===== config.mk =====
export PLATFORM = asap7
export DESIGN_NAME = fft_twiddle_agu
export DESIGN_NICKNAME = d
export VERILOG_FILES = /design/src/rtl/fft_twiddle_agu_pkg.sv /design/src/rtl/fft_twiddle_agu_bfly_index.sv /design/src/rtl/fft_twiddle_agu.sv
export SDC_FILE = /design/constraint.sdc
export NUM_CORES = 1
export LEC_CHECK = 0
export BUFFER_PORTS_ARGS = -buffer_cell BUFx2_ASAP7_75t_R
export CORE_UTILIZATION = 59
export CORNER = TC
export CTS_CLUSTER_SIZE = 16
export DETAILED_ROUTE_END_ITERATION = 8
export PLACE_DENSITY = 0.8
export RECOVER_POWER = 25
export SYNTH_ARGS = -nofsm -noshare
export SYNTH_HDL_FRONTEND = slang
export SYNTH_HIERARCHICAL = 1
export SYNTH_MINIMUM_KEEP_SIZE = 0
export SYNTH_SLANG_ARGS = --single-unit

===== constraint.sdc =====
# times in ps, capacitances in fF
create_clock -name clk -period 500 [get_ports clk]
set_clock_uncertainty 15 [all_clocks]
set_input_delay 50 -clock clk [delete_from_list [all_inputs] [get_ports clk]]
set_output_delay 50 -clock clk [all_outputs]
set_load 10 [all_outputs]

===== src/rtl/fft_twiddle_agu_pkg.sv =====
// Shared definitions for the FFT twiddle/data address generator:
// FSM state encoding and the size derivations used by every file.
package fft_twiddle_agu_pkg;

  typedef enum logic [1:0] {
    ST_IDLE  = 2'd0,
    ST_RUN   = 2'd1,
    ST_FLUSH = 2'd2
  } agu_state_t;

  function automatic int num_twiddles(input int fft_size);
    return fft_size / 2;
  endfunction

  function automatic int stage_count(input int fft_size);
    return $clog2(fft_size);
  endfunction

endpackage


===== src/rtl/fft_twiddle_agu_bfly_index.sv =====
// Combinational radix-2 DIT butterfly index mapping:
// (stage s, butterfly b) -> (twiddle ROM address, top/bottom data addresses).
module fft_twiddle_agu_bfly_index #(
  parameter  int LOG2N = 12,
  localparam int SW    = $clog2(LOG2N),
  localparam int TW_W  = LOG2N - 1
) (
  input  logic [SW-1:0]    s,
  input  logic [TW_W-1:0]  b,
  output logic [TW_W-1:0]  twiddle_addr,
  output logic [LOG2N-1:0] addr_a,
  output logic [LOG2N-1:0] addr_b
);

  logic [TW_W-1:0]  mask;
  logic [TW_W-1:0]  j;
  logic [TW_W-1:0]  b_shr;
  logic [SW-1:0]    tw_shift;
  logic [SW:0]      s_p1;
  logic [LOG2N-1:0] span;
  logic [LOG2N-1:0] a_lin;

  // In the last stage 1<<s overflows TW_W bits to zero, so mask wraps to all ones.
  always_comb begin
    mask         = (TW_W'(1) << s) - TW_W'(1);
    j            = b & mask;
    tw_shift     = SW'(LOG2N - 1) - s;
    twiddle_addr = j << tw_shift;
    b_shr        = b >> s;
    s_p1         = {1'b0, s} + (SW + 1)'(1);
    span         = LOG2N'(1) << s;
    a_lin        = ({1'b0, b_shr} << s_p1) | {1'b0, j};
    addr_a       = a_lin;
    addr_b       = a_lin + span;
  end

endmodule


===== src/rtl/fft_twiddle_agu.sv =====
// Twiddle-ROM / data-RAM address generator for the radix-2 DIT FFT core.
// Optional build macro FFT_AGU_INVERSE_EN adds the inverse/tw_conj ports.
module fft_twiddle_agu
  import fft_twiddle_agu_pkg::*;
#(
  parameter  int FFT_SIZE = 4096,
  localparam int LOG2N    = stage_count(FFT_SIZE),
  localparam int TW_W     = $clog2(num_twiddles(FFT_SIZE)),
  localparam int SW       = $clog2(LOG2N)
) (
  input  logic             clk,
  input  logic             rst,
  input  logic             start,
  input  logic             ready,
`ifdef FFT_AGU_INVERSE_EN
  input  logic             inverse,
  output logic             tw_conj,
`endif
  output logic [TW_W-1:0]  twiddle_addr,
  output logic [LOG2N-1:0] addr_a,
  output logic [LOG2N-1:0] addr_b,
  output logic             issue_valid,
  output logic             tw_valid,
  output logic [SW-1:0]    tw_stage,
  output logic             busy,
  output logic             done
);

  agu_state_t state_q, state_d;

  logic [SW-1:0]    s_p0;
  logic [TW_W-1:0]  b_p0;
  logic             vld_p0;
  logic             issue_p0;
  logic             last_bfly_p0;
  logic             last_stage_p0;
  logic             start_acc;
  logic [TW_W-1:0]  tw_idx_p0;
  logic [LOG2N-1:0] a_idx_p0;
  logic [LOG2N-1:0] b_idx_p0;
  logic             vld_p1;
  logic [SW-1:0]    stage_p1;

  assign vld_p0        = (state_q == ST_RUN);
  assign issue_p0      = vld_p0 & ready;
  assign last_bfly_p0  = (b_p0 == TW_W'(FFT_SIZE / 2 - 1));
  assign last_stage_p0 = (s_p0 == SW'(LOG2N - 1));
  assign start_acc     = (state_q == ST_IDLE) & start;

  always_ff @(posedge clk) begin
    if (rst) state_q <= ST_IDLE;
    else     state_q <= state_d;
  end

  always_comb begin
    state_d = state_q;
    case (state_q)
      ST_IDLE:  if (start) state_d = ST_RUN;
      ST_RUN:   if (issue_p0 && last_bfly_p0 && last_stage_p0) state_d = ST_FLUSH;
      ST_FLUSH: state_d = ST_IDLE;
      default:  state_d = ST_IDLE;
    endcase
  end

  // p0: stage/butterfly counters, advanced only when the butterfly takes the issue
  always_ff @(posedge clk) begin
    if (rst || start_acc) begin
      s_p0 <= '0;
      b_p0 <= '0;
    end else if (issue_p0) begin
      if (last_bfly_p0) begin
        b_p0 <= '0;
        s_p0 <= last_stage_p0 ? '0 : s_p0 + SW'(1);
      end else begin
        b_p0 <= b_p0 + TW_W'(1);
      end
    end
  end

  fft_twiddle_agu_bfly_index #(.LOG2N(LOG2N)) u_index (
    .s            (s_p0),
    .b            (b_p0),
    .twiddle_addr (tw_idx_p0),
    .addr_a       (a_idx_p0),
    .addr_b       (b_idx_p0)
  );

  // Addresses are forced to zero outside RUN so idle outputs read as all-zero.
  assign twiddle_addr = vld_p0 ? tw_idx_p0 : '0;
  assign addr_a       = vld_p0 ? a_idx_p0  : '0;
  assign addr_b       = vld_p0 ? b_idx_p0  : '0;
  assign issue_valid  = vld_p0;
  assign busy         = (state_q != ST_IDLE);
  assign done         = (state_q == ST_FLUSH);

  // p1: aligned with the 1-cycle ROM/RAM read
  always_ff @(posedge clk) begin
    if (rst) begin
      vld_p1   <= 1'b0;
      stage_p1 <= '0;
    end else begin
      vld_p1 <= issue_p0;
      if (issue_p0) stage_p1 <= s_p0;
    end
  end

  assign tw_valid = vld_p1;
  assign tw_stage = stage_p1;

`ifdef FFT_AGU_INVERSE_EN
  logic inv_p0;
  logic conj_p1;

  always_ff @(posedge clk) begin
    if (rst) begin
      inv_p0  <= 1'b0;
      conj_p1 <= 1'b0;
    end else begin
      if (start_acc) inv_p0 <= inverse;
      conj_p1 <= issue_p0 & inv_p0;
    end
  end

  assign tw_conj = conj_p1;
`endif

endmodule


==> results of run 1 <==
[sequential cells by signal, indices dropped and copies added (netlist names)]
signal    flops
b_p0         11
s_p0          4
tw_stage      4
state_q       2
tw_valid      1
[power groups by stage]
stage,registers (uW),logic (uW),clock network [uW]
3_3_place_gp,56.4,16.4,0
2_1_floorplan,55.8,14.7,0
6_report,54.1,16.8,24.2
4_1_cts,54.0,16.7,24.3
3_5_place_dp,56.5,16.5,0
5_1_grt,54.1,17.5,25.6
[metrics by stage]
stage / hold WS [ps] / setup slack [ps] / util (%) / area [sq um] / setup TNS [ps]
after floorplan: 32.41 / 43.88 / - / 43.92 / 0
after global placement: 44.83 / 20.99 / 66.87 / 48.06 / 0
after detailed placement: 45.91 / 16.68 / 66.87 / 48.06 / 0
after CTS: 12.44 / -0.4228 / 69.99 / 50.30 / -0.6623
after global routing: 11.57 / -9.336 / 72.43 / 52.05 / -45.34
final: 11.93 / -0.5972 / 72.43 / 52.05 / -0.5972
[cells by family (layout without fill, tap and decap cells)]
group | count (synthesis) | count (layout) | synth area share, %
AOI/OAI and AO/OA | 126 | 126 | 32.67
and+or+nand+nor | 198 | 198 | 42.00
buffers and inverters | 67 | 129 | 9.628
xor gates and xnor gates | 3 | 3 | 1.096
DFF | 22 | 22 | 14.61
[critical path, cell delays in order (launching register included)]
cell	delay [ps]
DFFHQNx1	64
INVx2	16
BUFx12f	22
AND2x2	21
AO21x2	31
AO32x1	41
OR4x1	46
OA211x2	41
OR2x2	27
AO221x1	29
AND3x1	20
BUFx6f	24
[per-layer routing]
metal	vias up	GRT usage, %	share of wire [%]
M6	0	0	0
M4	56	3.338	18
M2	2318	29.32	32
M1	1682	-	-
M5	0	2.454	3.3
M7	-	0	0
M3	491	23.60	46
[worst max path at each step]
stage | depth (start not counted) | to | from | slack (ps)
after floorplan | 10 | addr_a[7] | s_p0[0] | 44
after global placement | 11 | addr_a[7] | s_p0[0] | 21
after detailed placement | 11 | addr_a[7] | s_p0[0] | 17
after CTS | 11 | addr_b[8] | s_p0[1] | -0.4
after global routing | 11 | addr_a[7] | s_p0[0] | -9
final | 11 | addr_a[7] | s_p0[0] | -0.6
[what timing repair did]
item / 4_1_cts / 5_1_grt
setup buffers: 12 / 12
gates cloned: 1 / 1
gates resized for setup: 27 / 28
hold buffers: 1 / 0
pin swaps: 6 / 12
endpoints found under the setup margin: 20 / 17
hold endpoints to repair: 1 / 0
[synth_stat cells, types with 3 or more instances]
cell type  count
OR2x2         14
DFFHQNx1      22
NAND2x1       16
OR4x1         12
OR5x1          4
INVx1         33
AND4x1         7
BUFx6f         4
OR4x2          3
OAI21x1        9
BUFx2         28
XNOR2x2        3
AO32x1        19
AND5x1         4
OA211x2       17
NOR2x1        13
AO22x1         4
AO21x1        41
OA21x2        13
AND3x1        58
AND2x2        34
NOR3x1         4
OR3x1         23
AO221x1        7
[layout make-up]
type / count / share of cell area [%]
clock buffer: 3 / 0.4202
timing repair inverter: 1 / 0.08403
inverter: 34 / 3.193
timing repair buffer: 90 / 15.91
tap: 62 / 3.473
clock inverter: 1 / 0.1401
multi-input combinational: 327 / 64.45
sequential: 22 / 12.32
==> flow_summary.yaml, run 1 <==
yosys:
  synth.avg_cell_area_sq_um: 0.1056
  synthCells: 416
  yosysTopAreaCell: "DFFHQNx1"
  synthArstFlopShare_pct: 0
  syn_nets: 420
  ys_seq_area_share_pct: 14.61
  synth_top_area_share_pct: 14.61
  synth_area_leaders: "DFFHQNx1 (15%), AND3x1 (12%), AO21x1 (8.2%)"
  syn-cell-area_sq_um: 43.92
  synth-seq-cells: 22
  synth_ff_type: "DFFHQNx1"
  yosysUniqueCellTypes: 41
  synth_warnings: 33
routing:
  drc: 0
  dr_wl_m4_um: 217
  first_pass_iters: 4
  antenna_left: 0
  wire_per_inst_um: 2.231
  drt_iter0_drc: 247
  viasPerCell: 8.420
  routed_wl_um: 1205
  dr_wl_m3_um: 560
  routedLengthm2_um: 387
  vias: 4547
status:
  status: "finished, violations left"
  violations: "setup timing"
cells_and_area:
  finalNonFillerCells: 540
  diodes: 0
  drive_gt1_share_pct: 43.72
  nFillCells: 389
  finalNetCount: 483
  multiInputGateArea_sq_um: 33.55
  syn_to_final_growth_pct: 18.53
  seq_area_sq_um: 6.415
  final_cell_mix: "AND3x1 (58), BUFx3 (40), BUFx2 (38)"
  final_common_cell: "AND3x1"
clocking:
  cts_made_buffers: 3
  clockBufferDepth: 2
  insertion_delay_ps: 50
  cts.reportedPaths.clkPinSlew_ps: 43
  cts-htree-levels: 1
  cts_tree: "built"
  cts_root_buffer: "BUFx2"
  cts.sinks: 22
timing:
  fin_ws_ps: -0.5972
  max_slew_margin_pct: 63.30
  maxClockFrequency_ghz: 1.998
  setup_viol: 1
  worstMarginPinSlew_ps: 117.4
  rsz0062_at_grt: "yes"
  period_share_pct: 100.1
  fin_crit_ps: 500.6
  drv_slew: 0
  hold_viol_final: 0
worst_hold_path:
  hold_class: "in -> reg"
  hold_end: "tw_valid"
  hold_path_depth: 3
  hp-start: "rst"
power_and_ir_drop:
  powerDensity_mw_per_mm2: 1827
  clockPowerShare_pct: 25.5
  leakage_uw: 0.06659
  switchingPower_uw: 30.24
  p_int_uw: 64.79
  finalPower_uw: 95.09
  ir_drop_v: 0.001289
  power_frac_comb_pct: 17.7
  seq_power_share_pct: 56.9
  swShare_pct: 31.80
floorplanning:
  num_io_pins: 47
  coreArea_sq_um: 71.86
  dieArea_sq_um: 112.9
  dieWidth_um: 10.63
  die_h_um: 10.63
  rows: 31
  start_util_pct: 61.11
critical_path:
  required_ps: 435
  end_kind: "output port"
  crit_fanout: 14
  critPathLaunchType: "flop"
  worstSetupPathType: "reg -> out"
  r2r-start: "state_q[1]"
  rr_worst_depth: 5
  r2r-end: "s_p0[0]"
  cp.arrival_ps: 436
  rrSetupSlack_ps: 145
grt:
  grt_pass1_vias: 3836
  grt-ovfl-total: 0
  grt_max_degree: 42
  grt_pass1_wl_um: 1830
  gr-usage-all-layers_pct: 12.15
placed_design:
  hpwlAfterDp_um: 834.6
  gp_congestion: 0.6136
  placed_cells: 509
  io_buffer_count: 46
job:
  drv_cap: 0
No activity file was read; power rests on OpenSTA's default activity.
==> run 2, diff against run 1 <==
- HOLD_SLACK_MARGIN: default -> 15.0
==> flow_summary.yaml, run 2 (synthesized netlist as in run 1, its figures left out) <==
timing:
  rsz0062_at_grt: "yes"
  setup_viol: 1
  fin_tns_setup_ps: -1.073
  hold_viol_final: 0
  max_slew_margin_pct: 62.97
  fin_ws_ps: -1.073
  maxClockFrequency_ghz: 1.996
  worstMarginPinSlew_ps: 118.5
  fin_crit_ps: 501.1
  drv_slew: 0
  period_share_pct: 100.2
cells_and_area:
  finalNetCount: 484
  drive_gt1_share_pct: 43.84
  nFillCells: 388
  largest_reg_flops: 11
  syn_to_final_growth_pct: 18.69
  fin_area_sq_um: 52.12
  top_register: "b_p0"
  final_common_cell: "AND3x1"
  diodes: 0
  final_cell_mix: "AND3x1 (58), BUFx3 (40), BUFx2 (39)"
critical_path:
  max_stage_delay_ps: 64
  required_ps: 435
  crit_slowest_cell: "DFFHQNx1"
  path_buf_inv: 3
  end_kind: "output port"
  critPathLaunchType: "flop"
  crit_chain: "INVx2, BUFx12f, AND2x2, AO21x2, AO32x1, OR4x1, OA211x2, OR2x2, AO221x1, AND3x1, BUFx6f"
  crit_fanout: 14
  cp.arrival_ps: 436
  crit_family: "compound AO/OA/AOI/OAI gates"
  worstSetupPathType: "reg -> out"
floorplanning:
  dieArea_sq_um: 112.9
  num_io_pins: 47
  dieWidth_um: 10.63
  start_util_pct: 61.11
  die_h_um: 10.63
  rows: 31
  coreArea_sq_um: 71.86
routing:
  antenna_left: 0
  drc: 0
  viasPerCell: 8.431
  vias: 4561
  wire_per_inst_um: 2.231
  drt_iter0_drc: 203
  first_pass_iters: 4
  routed_wl_um: 1207
placed_design:
  io_buffer_count: 46
  placed_area_sq_um: 48.06
  gp_congestion: 0.6136
  hpwlAfterDp_um: 834.6
grt:
  gr-usage-all-layers_pct: 12.19
  grt_pass1_vias: 3849
  grt_max_degree: 42
  grt-ovfl-total: 0
  grt_pass1_wl_um: 1836
clocking:
  cts-htree-levels: 1
  clockBufferDepth: 2
  cts.reportedPaths.clkPinSlew_ps: 42
  cts_root_buffer: "BUFx2"
  cts_tree: "built"
  cts_made_buffers: 3
  insertion_delay_ps: 50
  cts.sinks: 22
worst_hold_path:
  hold_class: "in -> reg"
job:
  drv_cap: 0
power_and_ir_drop:
  finalPower_uw: 95.19
  ir_drop_v: 0.001287
  leakage_uw: 0.06666
  powerDensity_mw_per_mm2: 1826
status:
  status: "finished, violations left"
  violations: "setup timing"
-- run 2: cell types whose count changed in the layout (fill, tap and decap cells not counted) --
cell	delta
BUFx2	+1
-- run 2: worst reg2reg max path, stage by stage, from the launching register on --
cell and delay, ps:
DFFHQNx1 58, BUFx3 51, INVx1 39, OR4x1 87, OR5x2 73, AOI211x1 17
-- run 2: through the flow --
| stage | utilization (%) | hold slack (ps) | cells | setup WS, ps |
|---|---|---|---|---|
| 5_1_grt | 72.53 | 29.27 | 541 | -9.336 |
| 3_5_place_dp | 66.87 | 45.91 | 509 | 16.68 |
| 4_1_cts | 70.10 | 28.16 | 528 | -0.4228 |
| 6_report | 72.53 | 29.49 | 541 | -1.073 |
| 2_1_floorplan | - | 32.41 | 416 | 43.88 |
| 3_3_place_gp | 66.87 | 44.83 | 509 | 20.99 |
-- run 2: area by class of cell --
cell class | instances | area (sq um) | share of cell area (%)
sequential | 22 | 6.415 | 12.31
timing repair inverter | 1 | 0.04374 | 0.08392
multi-input combinational | 327 | 33.55 | 64.36
timing repair buffer | 91 | 8.354 | 16.03
inverter | 34 | 1.662 | 3.189
clock buffer | 3 | 0.2187 | 0.4196
clock inverter | 1 | 0.07290 | 0.1399
tap | 62 | 1.808 | 3.469
-- run 2: timing repair --
action | 4_1_cts | 5_1_grt
setup buffers | 12 | 12
pin swaps | 6 | 12
gates cloned | 1 | 1
gates resized for setup | 27 | 28
endpoints found under the hold margin | 1 | 0
hold buffers | 2 | 0
endpoints found under the setup margin | 20 | 17
-- run 2: path summary, 6_finish.rpt --
path         cells after the start  slack [ps]         to        from
min                              4          29   tw_valid         rst
max reg2reg                      5         145    s_p0[0]  state_q[1]
max                             11          -1  addr_a[7]     s_p0[0]
min reg2reg                      2          52    b_p0[4]     b_p0[4]
-- run 2: report_power, final --
group          leakage (uW)  total (uW)  internal, uW  switching (uW)
Combinational        0.0615        17.0          4.93            12.0
Clock              0.000281        24.1          7.09            17.0
Sequential          0.00484        54.1          52.9            1.19
Total                0.0667        95.2          64.9            30.2
-- run 2: layer usage --
metal / wire, um / global-route usage (%)
M5: 43 / 2.454
M7: 0 / 0
M3: 557 / 23.80
M2: 383 / 29.32
M4: 221 / 3.338
M6: 2 / 0
==> run 3, diff against run 2 <==
- ABC_CLOCK_PERIOD_IN_PS: default -> 510
- CORE_ASPECT_RATIO: default -> 0.5
- clock period: 500 -> 510 ps (I/O delays scaled with it)
==> flow_summary.yaml, run 3 (synthesized netlist as in run 1, its figures left out) <==
status:
  status: "finished, final reports clean"
timing:
  hold_viol_final: 0
  drv_slew: 0
  setup_viol: 0
  maxClockFrequency_ghz: 1.972
  fin_ws_ps: 2.964
  fin_crit_ps: 507.0
  rsz0062_at_grt: "yes"
  period_share_pct: 99.42
  worstMarginPinSlew_ps: 115.6
  max_slew_margin_pct: 63.87
cells_and_area:
  nFillCells: 373
  drive_gt1_share_pct: 41.68
  finalNetCount: 469
  syn_to_final_growth_pct: 13.84
  top_register: "b_p0"
  final_common_cell: "AND3x1"
  finalNonFillerCells: 507
  largest_reg_flops: 11
  diodes: 0
  final_cell_mix: "AND3x1 (58), BUFx2 (39), AO21x1 (37)"
clocking:
  cts_tree: "built"
  cts-htree-levels: 1
  cts_root_buffer: "BUFx4"
  clockBufferDepth: 2
  insertion_delay_ps: 52
  cts.sinks: 22
  cts_made_buffers: 3
  cts.reportedPaths.clkPinSlew_ps: 23
critical_path:
  cp.arrival_ps: 441
  worstSetupPathType: "reg -> out"
  rr_worst_depth: 5
  critPathLaunchType: "flop"
  required_ps: 444
  end_kind: "output port"
  r2r-start: "state_q[0]"
  r2r-end: "b_p0[10]"
  crit_slowest_cell: "DFFHQNx1"
  crit_chain: "INVx2, INVx5, AO21x2, AO32x1, OR4x1, OA211x2, OR2x2, AO221x1, AND3x1, BUFx6f"
  crit_fanout: 14
  rrSetupSlack_ps: 203
  max_stage_delay_ps: 68
placed_design:
  hpwlAfterDp_um: 867.2
  io_buffer_count: 46
  placed_cells: 490
  gp_congestion: 0.5980
  dp_slack_ps: 13.66
routing:
  first_pass_iters: 4
  wire_per_inst_um: 2.288
  vias: 4375
  viasPerCell: 8.629
  drt_iter0_drc: 166
  dr_wl_m4_um: 185
  dr_wl_m3_um: 573
  routedLengthm2_um: 372
  antenna_left: 0
  routed_wl_um: 1160
  drc: 0
power_and_ir_drop:
  p_int_uw: 67.49
  powerDensity_mw_per_mm2: 1901
  switchingPower_uw: 27.47
  swShare_pct: 28.91
  clockPowerShare_pct: 26.8
  power_frac_comb_pct: 17.2
  leakage_uw: 0.06267
  ir_drop_v: 0.001240
  seq_power_share_pct: 55.9
floorplanning:
  dieWidth_um: 14.20
  die_h_um: 8.100
  num_io_pins: 47
  dieArea_sq_um: 115.0
  start_util_pct: 60.85
  coreArea_sq_um: 72.17
  rows: 22
grt:
  gr-usage-all-layers_pct: 11.87
  grt-ovfl-total: 0
  grt_max_degree: 41
  grt_pass1_vias: 3848
  grt_pass1_wl_um: 1819
worst_hold_path:
  hold_class: "in -> reg"
  hold_end: "tw_valid"
  hold_path_depth: 3
  hp-start: "rst"
job:
  drv_cap: 0
-- run 3: worst max-delay path by stage --
stage	cells past startpoint	end	startpoint	slack, ps
2_1_floorplan	10	addr_a[7]	s_p0[0]	53
3_3_place_gp	10	addr_a[7]	s_p0[0]	25
3_5_place_dp	10	addr_a[7]	s_p0[0]	14
4_1_cts	10	addr_a[7]	s_p0[0]	1
5_1_grt	10	addr_a[7]	s_p0[0]	-5
6_report	10	addr_a[7]	s_p0[0]	3
-- run 3: layout make-up --
class	instances	area (sq um)	share of cell area (%)
timing repair inverter	1	0.05832	0.1167
clock buffer	3	0.3062	0.6124
sequential	22	6.430	12.86
timing repair buffer	76	6.751	13.50
inverter	34	1.662	3.325
multi-input combinational	327	33.50	67.02
tap	44	1.283	2.566
-- run 3: per-layer routing --
metal  track usage [%]  part of all wire [%]  vias up
M7                   0                     0        -
M6                   0                     0        0
M5               2.024                   2.3        0
M4               3.406                    16       43
M3               24.75                    49      447
M2               27.14                    32     2232
M1                   -                     -     1653
-- run 3: stage by stage --
stage               setup TNS [ps]  util [%]  instance area [sq um]  hold slack, ps  power, uW
floorplan                        0         -                  43.92           33.41      69.14
global route                -22.82     69.27                  49.99           15.88      96.93
global placement                 0     65.66                  47.39           45.85      71.32
finish                           0     69.27                  49.99           15.29      95.03
CTS                              0     66.99                  48.35           16.16      95.10
detailed placement               0     65.66                  47.39           47.43      71.46
-- run 3: worst max-delay path: cells and delay by family (launching register included) --
kind            cells  cell delay, ps
simple gates        3              93
buf+inv             3              73
flops               1              68
compound gates      4             151
-- run 3: what timing repair did --
item / CTS / global route
gates resized for setup: 22 / 23
setup buffers: 2 / 10
hold buffers: 1 / 0
cloned: 1 / 0
setup endpoints to repair: 20 / 15
pin swaps: 1 / 8
hold endpoints to repair: 1 / 0
-- run 3: power by group through the flow --
stage | combinational, uW | sequential [uW] | clock, uW
finish | 16.4 | 53.2 | 25.5
CTS | 16.3 | 53.2 | 25.6
global placement | 16.0 | 55.3 | 0
global route | 17.0 | 53.2 | 26.7
detailed placement | 16.1 | 55.3 | 0
floorplan | 14.4 | 54.7 | 0
